--- src/rtl/cpu_types_pkg.sv ---
// ----------------------------------------------------------------------------
// cpu_types_pkg
// Shared types for the multicore memory system.
//   word_t      : 32-bit data/address word
//   ramstate_t  : status reported by the RAM model (FREE, BUSY, ACCESS, ERROR)
//   arb_state_t : ram_arbiter control state (IDLE, OWN)
// ----------------------------------------------------------------------------
package cpu_types_pkg;

    localparam int WORD_W = 32;

    typedef logic [WORD_W-1:0] word_t;

    typedef enum logic [1:0] {
        FREE   = 2'd0,
        BUSY   = 2'd1,
        ACCESS = 2'd2,
        ERROR  = 2'd3
    } ramstate_t;

    typedef enum logic {
        IDLE = 1'b0,
        OWN  = 1'b1
    } arb_state_t;

endpackage

--- src/rtl/rr_picker.sv ---
// ----------------------------------------------------------------------------
// rr_picker
// Combinational round-robin priority encoder. Returns the first set bit of
// `active` when scanning ptr, ptr+1, ... modulo N.
//   active : request vector, one bit per requester
//   ptr    : index that currently has highest priority
//   valid  : at least one request is set
//   index  : chosen requester (0 when valid is low)
// ----------------------------------------------------------------------------
module rr_picker #(
    parameter int N = 4,
    localparam int IW = (N > 1) ? $clog2(N) : 1
) (
    input  logic [N-1:0]  active,
    input  logic [IW-1:0] ptr,
    output logic          valid,
    output logic [IW-1:0] index
);

    // Walk the offsets from farthest to nearest so the nearest active
    // requester (lowest offset from ptr) is the last one written and wins.
    always_comb begin
        logic [IW-1:0] cand;
        valid = 1'b0;
        index = '0;
        cand  = '0;
        for (int k = N - 1; k >= 0; k--) begin
            cand = IW'((int'(ptr) + k) % N);
            if (active[cand]) begin
                valid = 1'b1;
                index = cand;
            end
        end
    end

endmodule

--- src/rtl/ram_arbiter.sv ---
// ----------------------------------------------------------------------------
// ram_arbiter
// Shares the single RAM port between NREQ cache requesters (0 = core0 icache,
// 1 = core0 dcache, 2 = core1 icache, 3 = core1 dcache) using a registered
// round-robin grant held until ACCESS, ERROR, request withdrawal or timeout.
//   CLK, RST          : clock, synchronous active-high reset
//   reqREN/reqWEN     : per-requester read/write request
//   reqaddr/reqstore  : per-requester address / write data
//   reqload           : broadcast read data (always equals ramload)
//   reqwait           : 0 only for the owner in its completion cycle
//   reqerr            : one-cycle error pulse to the owner
//   ramREN/ramWEN     : RAM enables
//   ramaddr/ramstore  : RAM address / write data
//   ramload/ramstate  : RAM read data / status
// ----------------------------------------------------------------------------
module ram_arbiter
    import cpu_types_pkg::*;
#(
    parameter int NREQ    = 4,
    parameter int TIMEOUT = 255
) (
    input  logic                  CLK,
    input  logic                  RST,
    input  logic [NREQ-1:0]       reqREN,
    input  logic [NREQ-1:0]       reqWEN,
    input  logic [NREQ-1:0][31:0] reqaddr,
    input  logic [NREQ-1:0][31:0] reqstore,
    output logic [31:0]           reqload,
    output logic [NREQ-1:0]       reqwait,
    output logic [NREQ-1:0]       reqerr,
    output logic                  ramREN,
    output logic                  ramWEN,
    output logic [31:0]           ramaddr,
    output logic [31:0]           ramstore,
    input  logic [31:0]           ramload,
    input  ramstate_t             ramstate
);

    localparam int IW = (NREQ > 1) ? $clog2(NREQ) : 1;
    localparam int TW = ($clog2(TIMEOUT + 1) > 8) ? $clog2(TIMEOUT + 1) : 8;
    localparam logic [TW-1:0] TLIMIT = TW'(TIMEOUT);
    localparam logic [IW-1:0] LAST   = IW'(NREQ - 1);

    arb_state_t    state, state_next;
    logic [IW-1:0] owner, owner_next;
    logic [IW-1:0] rr_ptr, rr_ptr_next;
    logic [TW-1:0] tcnt, tcnt_next;

    logic [NREQ-1:0] active;
    logic            pick_valid;
    logic [IW-1:0]   pick_index;
    logic            done_ok, done_err, dropped, release_grant;
    logic [IW-1:0]   owner_plus;

    assign active  = reqREN | reqWEN;
    assign reqload = ramload;

    rr_picker #(.N(NREQ)) u_picker (
        .active (active),
        .ptr    (rr_ptr),
        .valid  (pick_valid),
        .index  (pick_index)
    );

    // ACCESS beats everything; a timeout behaves exactly like ERROR; a
    // withdrawn request only releases when neither of those happened.
    assign done_ok       = (state == OWN) && (ramstate == ACCESS);
    assign done_err      = (state == OWN) && (ramstate != ACCESS)
                           && ((ramstate == ERROR) || (tcnt >= TLIMIT));
    assign dropped       = (state == OWN) && !done_ok && !done_err && !active[owner];
    assign release_grant = done_ok || done_err || dropped;
    assign owner_plus    = (owner == LAST) ? '0 : owner + IW'(1);

    always_ff @(posedge CLK) begin
        if (RST) begin
            state  <= IDLE;
            owner  <= '0;
            rr_ptr <= '0;
            tcnt   <= '0;
        end else begin
            state  <= state_next;
            owner  <= owner_next;
            rr_ptr <= rr_ptr_next;
            tcnt   <= tcnt_next;
        end
    end

    // The busy counter saturates at all-ones so it can never wrap back
    // below TIMEOUT on a very long transaction.
    always_comb begin
        state_next  = state;
        owner_next  = owner;
        rr_ptr_next = rr_ptr;
        tcnt_next   = tcnt;
        case (state)
            IDLE: begin
                if (pick_valid) begin
                    state_next = OWN;
                    owner_next = pick_index;
                    tcnt_next  = '0;
                end
            end
            OWN: begin
                if ((ramstate != ACCESS) && (tcnt != '1)) begin
                    tcnt_next = tcnt + TW'(1);
                end
                if (release_grant) begin
                    state_next  = IDLE;
                    rr_ptr_next = owner_plus;
                end
            end
            default: state_next = IDLE;
        endcase
    end

    // RAM side depends only on registered owner and requester inputs, so
    // there is no path from ramstate into ramaddr/ramstore.
    always_comb begin
        ramREN   = 1'b0;
        ramWEN   = 1'b0;
        ramaddr  = '0;
        ramstore = '0;
        reqwait  = '1;
        reqerr   = '0;
        if (state == OWN) begin
            ramaddr  = reqaddr[owner];
            ramstore = reqstore[owner];
            ramWEN   = reqWEN[owner];
            ramREN   = reqREN[owner] & ~reqWEN[owner];
            if (done_ok) begin
                reqwait[owner] = 1'b0;
            end else if (done_err) begin
                reqwait[owner] = 1'b0;
                reqerr[owner]  = 1'b1;
            end
        end
    end

endmodule

--- config.mk ---
export PLATFORM = ihp-sg13g2
export DESIGN_NAME = ram_arbiter
export DESIGN_NICKNAME = d
export VERILOG_FILES = /design/src/rtl/cpu_types_pkg.sv /design/src/rtl/rr_picker.sv /design/src/rtl/ram_arbiter.sv
export SDC_FILE = /design/constraint.sdc
export NUM_CORES = 1
export LEC_CHECK = 0
export BUFFER_PORTS_ARGS = -buffer_cell sg13g2_buf_1
export CAP_MARGIN = 20
export CORE_AREA = 18 18 157 119
export DETAILED_ROUTE_END_ITERATION = 16
export DIE_AREA = 0 0 175 137
export PLACE_DENSITY = 0.89
export SYNTH_ARGS = -nofsm -noshare
export SYNTH_HDL_FRONTEND = slang
export SYNTH_HIERARCHICAL = 1
export SYNTH_SLANG_ARGS = --single-unit
--- constraint.sdc ---
create_clock -name CLK -period 1.65 [get_ports CLK]
set_input_delay 0.165 -clock CLK [delete_from_list [all_inputs] [get_ports CLK]]
set_output_delay 0.165 -clock CLK [all_outputs]
set_load 0.1 [all_outputs]
==> results of run 1 <==
==> stage by stage <==
stage	setup slack, ns	area (um^2)
floorplan	-0.0957	5220
global placement	0.375	8460
detailed placement	0.278	8470
CTS	0.130	8540
global route	0.0423	8540
finish	0.139	8540
==> how the worst max path moves through the flow <==
stage               startpoint           to  cells past startpoint
floorplan              tcnt[0]    reqerr[0]                      5
global placement      owner[0]  ramaddr[28]                      5
detailed placement    owner[1]   ramaddr[4]                      7
CTS                   owner[1]   ramaddr[4]                      7
global route          owner[1]   ramaddr[4]                      7
finish                owner[1]   ramaddr[4]                      7
==> synthesized netlist by cell type (5+ instances only) <==
cell	instances
buf_1	46
inv_1	5
dfrbpq_1	13
and2_1	66
nand2_1	8
nor2b_1	6
mux4_1	67
mux2_1	5
buf_2	5
nor2_1	13
a21oi_1	6
buf_4	7
nor3_1	5
==> flip-flops by register name (all words and copies together) (netlist names) <==
register and cells:
owner 2, rr_ptr 2, state 1, tcnt 8
==> cells in the final DEF (no fill, tap or decap), types with 5 or more instances in the layout <==
cell      count
nand2_1       8
mux2_1        5
a21oi_1       6
buf_1       306
tiehi        13
inv_1         6
nor3_1        5
buf_8        48
and2_1       66
dfrbpq_1     13
nor2_1       13
buf_2        13
buf_4        24
mux4_1       67
nor2b_1       6
==> cells by family after synthesis <==
family	Yosys count	synth area share
compound gates	13	0.0261
simple gates	122	0.216
other cells	1	0.00141
xor+xnor	5	0.0141
flops	13	0.124
mux	72	0.515
buf+inv	64	0.103
==> final cells by class <==
class                      instances  area (um^2)
multi-input combinational        212         3960
inverter                           5         27.2
clock buffer                       3         70.8
fill                             664         5090
sequential                        13          637
tie                               13         94.3
timing repair buffer             388         3750
clock inverter                     1         5.44
==> per-layer routing <==
layer,vias to the layer above,GRT usage,wire [um]
Metal5,-,0,29
Metal4,4,0.00393,867
Metal3,143,0.192,10300
Metal2,1794,0.339,12600
Metal1,1816,-,-
==> power by group through the flow <==
stage                     Sequential, W  Combinational (W)  Clock, W
after floorplan                0.000448            0.00111         0
after global placement         0.000453            0.00141         0
after detailed placement       0.000454            0.00145         0
after CTS                      0.000450            0.00145  0.000210
after global routing           0.000451            0.00151  0.000222
final                          0.000450            0.00145  0.000205
==> flow_summary.json, run 1 <==
{
  "drc": 0,
  "synth_top_cells_by_area": "mux4_1, dfrbpq_1, and2_1, buf_1, buf_4",
  "slew_headroom": 0.832,
  "vias": 3757,
  "hold_path_end": "tcnt[0]",
  "drtIter0Drc": 341,
  "die-height_um": 137,
  "drv_fanout": 0,
  "crit_arrival_ns": 1.35,
  "reg2reg_slack_ns": 0.48,
  "layoutNonFillerInstCount": 635,
  "dp_hpwl_um": 22100,
  "antenna_found_initial": 0,
  "powerDensity_nw_per_um2": 246,
  "whs_ns": 0.230,
  "finalSetupViolations": 0,
  "grt_max_degree": 9,
  "synthFlopType": "dfrbpq_1",
  "dr.pass1.iters": 4,
  "yosys_warnings": 4,
  "hold_viol": 0,
  "r2r-start": "tcnt[5]",
  "finalNetCount": 936,
  "cts_buffers": 3,
  "drv_slew": 0,
  "grt_pass1_wl_um": 34400,
  "synth_top_area_cell": "mux4_1",
  "cts_setup_buffers": 0,
  "ys_ff_latch": 13,
  "ant_nets": 0,
  "grt_pass1_vias": 3937,
  "switching_power_w": 0.000871,
  "p_seq_frac": 0.214,
  "hp-class": "in -> reg",
  "slowest_stage": "dfrbpq_1",
  "fin_skew_ns": 0.00181,
  "holdBufCountCts": 0,
  "finalCritPeriodShare": 0.916,
  "yosysTopAreaCellShare": 0.497,
  "holdPathStages": 2,
  "synth-seq-area-share": 0.124,
  "syn-cell-area_um2": 5140,
  "tightestPinTransition_ns": 0.422,
  "worstPathRequired_ns": 1.48,
  "cpPeakStageDelay_ns": 0.29,
  "p_leak_nw": 402,
  "clock_power_share": 0.097,
  "routed_wl_um": 23800,
  "root_buffer": "buf_8",
  "cp-start-kind": "flop",
  "place_inst": 631,
  "r2r_cells": 5,
  "intPower_w": 0.00123,
  "ir_drop_mv": 4.80,
  "htreeDepth": 1,
  "drive_gt1_frac": 0.139,
  "path_delay_family": "buffers and inverters",
  "clock.fmax_mhz": 662,
  "regToRegEndpoint": "tcnt[3]",
  "cts_tree": "done",
  "cts-resized-gates": 0,
  "path_class": "reg -> out",
  "cp.buffers_inverters": 5,
  "hold_path.startpoint": "RST",
  "gp_congestion": 0.644,
  "rsz0062_at_grt": "no",
  "outcome": "complete, no violations",
  "rows": 26,
  "postSynthAreaPerCell_um2": 17.7,
  "drv_cap": 0,
  "crit_chain": "buf_8 > buf_2 > buf_1 > buf_1 > mux4_1 > and2_1 > buf_8",
  "clk_path_buf_depth": 2,
  "syn2layout_area_growth_pct": 66.3,
  "numPortBuffers": 341,
  "grt_use_total": 0.129,
  "ys_types": 28,
  "core_um2": 13600,
  "tap_cells": 0,
  "clk_latency_ns": 0.13,
  "period_needed_ns": 1.51,
  "synth_cells": 290,
  "drt-wirelength-per-cell_um": 37.5,
  "io_pins": 406,
  "power_frac_comb": 0.689,
  "clock_sinks": 13,
  "die-width_um": 175,
  "overflow": 0,
  "die_area_um2": 24000,
  "start_util": 0.377,
  "cp_max_fo": 8,
  "clk_pin_slew_ns": 0.03,
  "n_antenna_cell": 0,
  "switching_share": 0.414,
  "crit_path_end_kind": "primary output",
  "fin_util": 0.627,
  "drt-vias-per-instance": 5.92,
  "power_w": 0.00211,
  "fin_tns_setup_ns": 0
}
Power figures use the tool's default switching activity.
==> run 2: changes to the inputs <==
--- a/config.mk
+++ b/config.mk
@@ -7,10 +7,10 @@
 export LEC_CHECK = 0
 export BUFFER_PORTS_ARGS = -buffer_cell sg13g2_buf_1
 export CAP_MARGIN = 20
-export CORE_AREA = 18 18 157 119
+export CORE_AREA = 18 18 164 124
 export DETAILED_ROUTE_END_ITERATION = 16
-export DIE_AREA = 0 0 175 137
-export PLACE_DENSITY = 0.89
+export DIE_AREA = 0 0 182 142
+export PLACE_DENSITY = 0.82
 export SYNTH_ARGS = -nofsm -noshare
 export SYNTH_HDL_FRONTEND = slang
 export SYNTH_HIERARCHICAL = 1
==> flow_summary.json, run 2 (synthesis results as in run 1) <==
{
  "p_leak_nw": 475,
  "numPortBuffers": 341,
  "cp_max_fo": 8,
  "place_area_um2": 8450,
  "final_common_cell": "buf_1",
  "cpPeakStageDelay_ns": 0.29,
  "start_util": 0.346,
  "hp-class": "in -> reg",
  "cts_buffers": 3,
  "num-fill-cells": 776,
  "io_pins": 406,
  "drv_slew": 0,
  "regMostFlops": "tcnt",
  "worstPathRequired_ns": 1.48,
  "crit_path_end_kind": "primary output",
  "overflow": 0,
  "die-height_um": 142,
  "rsz0062_at_grt": "no",
  "drt-vias-per-instance": 5.90,
  "rows": 27,
  "period_needed_ns": 1.51,
  "die_area_um2": 25800,
  "crit_chain": "buf_4 > buf_2 > mux4_1 > and2_1 > buf_8",
  "design_area_um2": 8530,
  "root_buffer": "buf_8",
  "grt_max_degree": 9,
  "tightestPinTransition_ns": 0.419,
  "layout_common_cells": "buf_1, mux4_1, and2_1, buf_8, buf_2",
  "ir_drop_mv": 3.43,
  "slew_headroom": 0.833,
  "vias": 3726,
  "grt_pass1_vias": 3934,
  "drv_fanout": 0,
  "clock.fmax_mhz": 663,
  "crit_arrival_ns": 1.34,
  "cp.buffers_inverters": 3,
  "fin_skew_ns": 0.00152,
  "htreeDepth": 1,
  "clk_path_buf_depth": 2,
  "path_delay_family": "buffers and inverters",
  "finalSetupViolations": 0,
  "drc": 0,
  "fin_tns_setup_ns": 0,
  "cts_tree": "done",
  "powerDensity_nw_per_um2": 249,
  "antenna_found_initial": 0,
  "tap_cells": 0,
  "finalCritPeriodShare": 0.915,
  "routed_wl_um": 24000,
  "outcome": "complete, no violations",
  "largest_reg_flops": 8,
  "hold_viol": 0,
  "core_um2": 14800,
  "dr.pass1.iters": 4,
  "layoutNonFillerInstCount": 631,
  "dp_hpwl_um": 22100,
  "drive_gt1_frac": 0.139,
  "path_class": "reg -> out",
  "ant_nets": 0,
  "finalNetCount": 932,
  "cts_setup_buffers": 0,
  "reg.largest.list": "tcnt x8, owner x2, rr_ptr x2",
  "clk_latency_ns": 0.13,
  "grt_use_total": 0.118,
  "cp-start-kind": "flop",
  "die-width_um": 182,
  "syn2layout_area_growth_pct": 66.0,
  "drv_cap": 0,
  "fin_util": 0.574,
  "drtIter0Drc": 239,
  "clock_sinks": 13,
  "gp_congestion": 0.646,
  "drt-wirelength-per-cell_um": 38.1,
  "slowest_stage": "dfrbpq_1",
  "n_antenna_cell": 0,
  "clk_pin_slew_ns": 0.03,
  "grt_pass1_wl_um": 33300,
  "place_inst": 627
}
[run 2: report_power, final]
part	internal (W)	switching, W
sequential	0.000440	0.0000123
combinational	0.000661	0.000791
clock	0.000136	0.0000812
[run 2: final cells by class]
cell class,count,area [um^2],share of cell area
Clock buffer,3,70.8,0.00830
Inverter,5,27.2,0.00319
Clock inverter,1,5.44,0.000638
Sequential cell,13,637,0.0747
Tie cell,13,94.3,0.0111
Timing Repair Buffer,384,3730,0.438
Multi-Input combinational cell,212,3960,0.465
[run 2: metal layers]
metal	wire [um]	up-vias	track usage	part of all wire
Metal5	6	-	0	0.00025
Metal4	556	4	0.00271	0.023
Metal3	10800	104	0.191	0.45
Metal2	12600	1812	0.294	0.53
Metal1	-	1806	-	-
[run 2: final timing paths]
kind	slack, ns	start	end	cells past startpoint
min reg2reg	0.31	tcnt[7]	tcnt[7]	2
max	0.14	owner[0]	ramaddr[17]	5
max reg2reg	0.44	tcnt[0]	tcnt[3]	5
min	0.26	RST	tcnt[5]	2
[run 2: through the flow]
| step | power, W | hold slack [ns] | setup slack (ns) |
|---|---|---|---|
| final | 0.00212 | 0.255 | 0.141 |
| after global placement | 0.00187 | 0.290 | 0.258 |
| after CTS | 0.00212 | 0.259 | 0.0651 |
| after floorplan | 0.00155 | 0.270 | -0.0957 |
| after detailed placement | 0.00190 | 0.298 | 0.226 |
| after global routing | 0.00219 | 0.272 | 0.0694 |
[run 2: repair_timing]
item | in CTS | in global routing
hold buffers | 0 | 0
resized for setup | 0 | 1
endpoints found under the setup margin | 0 | 1
[run 2: worst register-to-register path: stages, from the launching register on]
cell,delay [ns]
dfrbpq_1,0.23
and4_1,0.13
a221oi_1,0.33
nand4_1,0.20
xor2_1,0.14
nor2_2,0.06
==> run 3: changes to the inputs <==
--- a/config.mk
+++ b/config.mk
@@ -7,10 +7,10 @@
 export LEC_CHECK = 0
 export BUFFER_PORTS_ARGS = -buffer_cell sg13g2_buf_1
 export CAP_MARGIN = 20
-export CORE_AREA = 18 18 164 124
+export CORE_AREA = 18 18 141 144
 export DETAILED_ROUTE_END_ITERATION = 16
-export DIE_AREA = 0 0 182 142
-export PLACE_DENSITY = 0.82
+export DIE_AREA = 0 0 159 162
+export PLACE_DENSITY = 0.81
 export SYNTH_ARGS = -nofsm -noshare
 export SYNTH_HDL_FRONTEND = slang
 export SYNTH_HIERARCHICAL = 1
==> flow_summary.json, run 3 (synthesis results as in run 1) <==
{
  "cp_max_fo": 8,
  "slew_headroom": 0.859,
  "place_area_um2": 8640,
  "clk_latency_ns": 0.17,
  "tap_cells": 0,
  "hold_path_end": "tcnt[5]",
  "cts_tree": "done",
  "dp_hpwl_um": 21700,
  "finalCritPeriodShare": 0.936,
  "cpPeakStageDelay_ns": 0.34,
  "tightestPinTransition_ns": 0.355,
  "drt-vias-per-instance": 5.85,
  "critPathMostFrequentCell": "buf_8",
  "cts_buffers": 3,
  "wl_metal4_um": 685,
  "clock_power_share": 0.067,
  "p_leak_nw": 494,
  "clk_path_buf_depth": 2,
  "r2r-start": "owner[0]",
  "outcome": "complete, no violations",
  "clock_sinks": 13,
  "vias": 3665,
  "syn2layout_area_growth_pct": 69.2,
  "crit_arrival_ns": 1.38,
  "path_class": "reg -> out",
  "clk_pin_slew_ns": 0.05,
  "switching_share": 0.421,
  "cp-start-kind": "flop",
  "n_antenna_cell": 0,
  "regToRegEndpoint": "rr_ptr[0]",
  "io_pins": 406,
  "period_needed_ns": 1.54,
  "final_common_cell": "buf_1",
  "layout_common_cells": "buf_1, buf_8, mux4_1, and2_1",
  "htreeDepth": 1,
  "layoutNonFillerInstCount": 626,
  "numPortBuffers": 341,
  "grt_pass1_vias": 3660,
  "rsz0062_at_grt": "no",
  "cp.buffers_inverters": 3,
  "hold_viol": 0,
  "switching_power_w": 0.000868,
  "drtIter0Drc": 192,
  "hold_path.startpoint": "RST",
  "ir_drop_mv": 5.01,
  "p_seq_frac": 0.219,
  "place_inst": 622,
  "intPower_w": 0.00119,
  "fin_util": 0.569,
  "grt_pass1_wl_um": 32400,
  "overflow": 0,
  "drt-wirelength-per-cell_um": 37.2,
  "holdBufCountCts": 0,
  "core_um2": 15300,
  "drv_slew": 0,
  "design_area_um2": 8690,
  "holdPathStages": 2,
  "drc": 0,
  "path_delay_family": "buffers and inverters",
  "rows": 33,
  "crit_start": "owner[0]",
  "grt_max_degree": 9,
  "gp_congestion": 0.659,
  "reg.largest.list": "tcnt x8, owner x2, rr_ptr x2",
  "metal3_length_um": 10100,
  "power_frac_comb": 0.714,
  "drive_gt1_frac": 0.145,
  "finalNetCount": 927,
  "hp-class": "in -> reg",
  "r2r_cells": 5,
  "dr.pass1.iters": 4,
  "reg2reg_slack_ns": 0.43,
  "whs_ns": 0.151,
  "antenna_found_initial": 0,
  "drt-metal2-wl_um": 12500,
  "grt_use_total": 0.114,
  "worstPathRequired_ns": 1.48,
  "slowest_stage": "dfrbpq_1",
  "crit_path_end_kind": "primary output",
  "die-height_um": 162,
  "start_util": 0.336,
  "die-width_um": 159,
  "fin_skew_ns": 0.00287,
  "drv_cap": 0,
  "crit_chain": "buf_8 > buf_2 > mux4_1 > and2_1 > buf_8",
  "powerDensity_nw_per_um2": 237,
  "clock.fmax_mhz": 647,
  "root_buffer": "buf_4",
  "die_area_um2": 25800,
  "drv_fanout": 0,
  "ant_nets": 0,
  "largest_reg_flops": 8,
  "finalSetupViolations": 0,
  "routed_wl_um": 23300,
  "regMostFlops": "tcnt"
}
==> run 3: changes by cell type in the layout (fill, tap and decap cells not counted) <==
cell / change
buf_1: -8
buf_2: -10
buf_4: -1
buf_8: +14
==> run 3: stage by stage <==
stage	setup TNS (ns)	setup WS (ns)	total power, W
finish	0	0.105	0.00206
detailed placement	0	0.279	0.00193
CTS	0	0.0708	0.00207
floorplan	-0.287	-0.0957	0.00155
global route	0	0.0119	0.00213
global placement	0	0.319	0.00190
==> run 3: worst reg2reg max path, delay by kind of cell, from the launching register on <==
| family | cells | stage delay [ns] |
|---|---|---|
| AND/OR/NAND/NOR | 2 | 0.18 |
| buffers and inverters | 1 | 0.18 |
| multiplexers | 2 | 0.41 |
| flip-flops | 1 | 0.34 |
==> run 3: cell type report <==
cell class | instances | area [um^2]
Clock buffer | 3 | 43.5
Clock inverter | 1 | 5.44
Fill cell | 825 | 6580
Inverter | 5 | 27.2
Multi-Input combinational cell | 212 | 3960
Sequential cell | 13 | 637
Tie cell | 13 | 94.3
Timing Repair Buffer | 379 | 3920
==> run 3: worst max-delay path by stage <==
stage                        to  slack (ns)  cells after the start
global placement    ramaddr[23]        0.32                      5
finish              ramaddr[24]        0.11                      5
detailed placement  ramaddr[24]        0.28                      5
global route        ramaddr[23]        0.01                      5
CTS                 ramaddr[24]        0.07                      5
floorplan             reqerr[0]        -0.1                      5
==> run 3: layer usage <==
| metal | share of wire | track usage | up-vias |
|---|---|---|---|
| Metal5 | 0.00099 | 0 | - |
| Metal2 | 0.53 | 0.291 | 1751 |
| Metal4 | 0.029 | 0.00233 | 4 |
| Metal1 | - | - | 1801 |
| Metal3 | 0.43 | 0.177 | 109 |
==> run 3: power groups by stage <==
stage | Clock (W) | Sequential, W | Combinational, W
5_1_grt | 0.000150 | 0.000453 | 0.00153
6_report | 0.000138 | 0.000451 | 0.00147
3_5_place_dp | 0 | 0.000458 | 0.00147
3_3_place_gp | 0 | 0.000457 | 0.00144
2_1_floorplan | 0 | 0.000448 | 0.00111
4_1_cts | 0.000141 | 0.000452 | 0.00147
==> run 3: timing repair <==
| item | 4_1_cts | 5_1_grt |
|---|---|---|
| setup endpoints to repair | 0 | 1 |
| setup buffers | 0 | 0 |
| gates resized for setup | 0 | 1 |
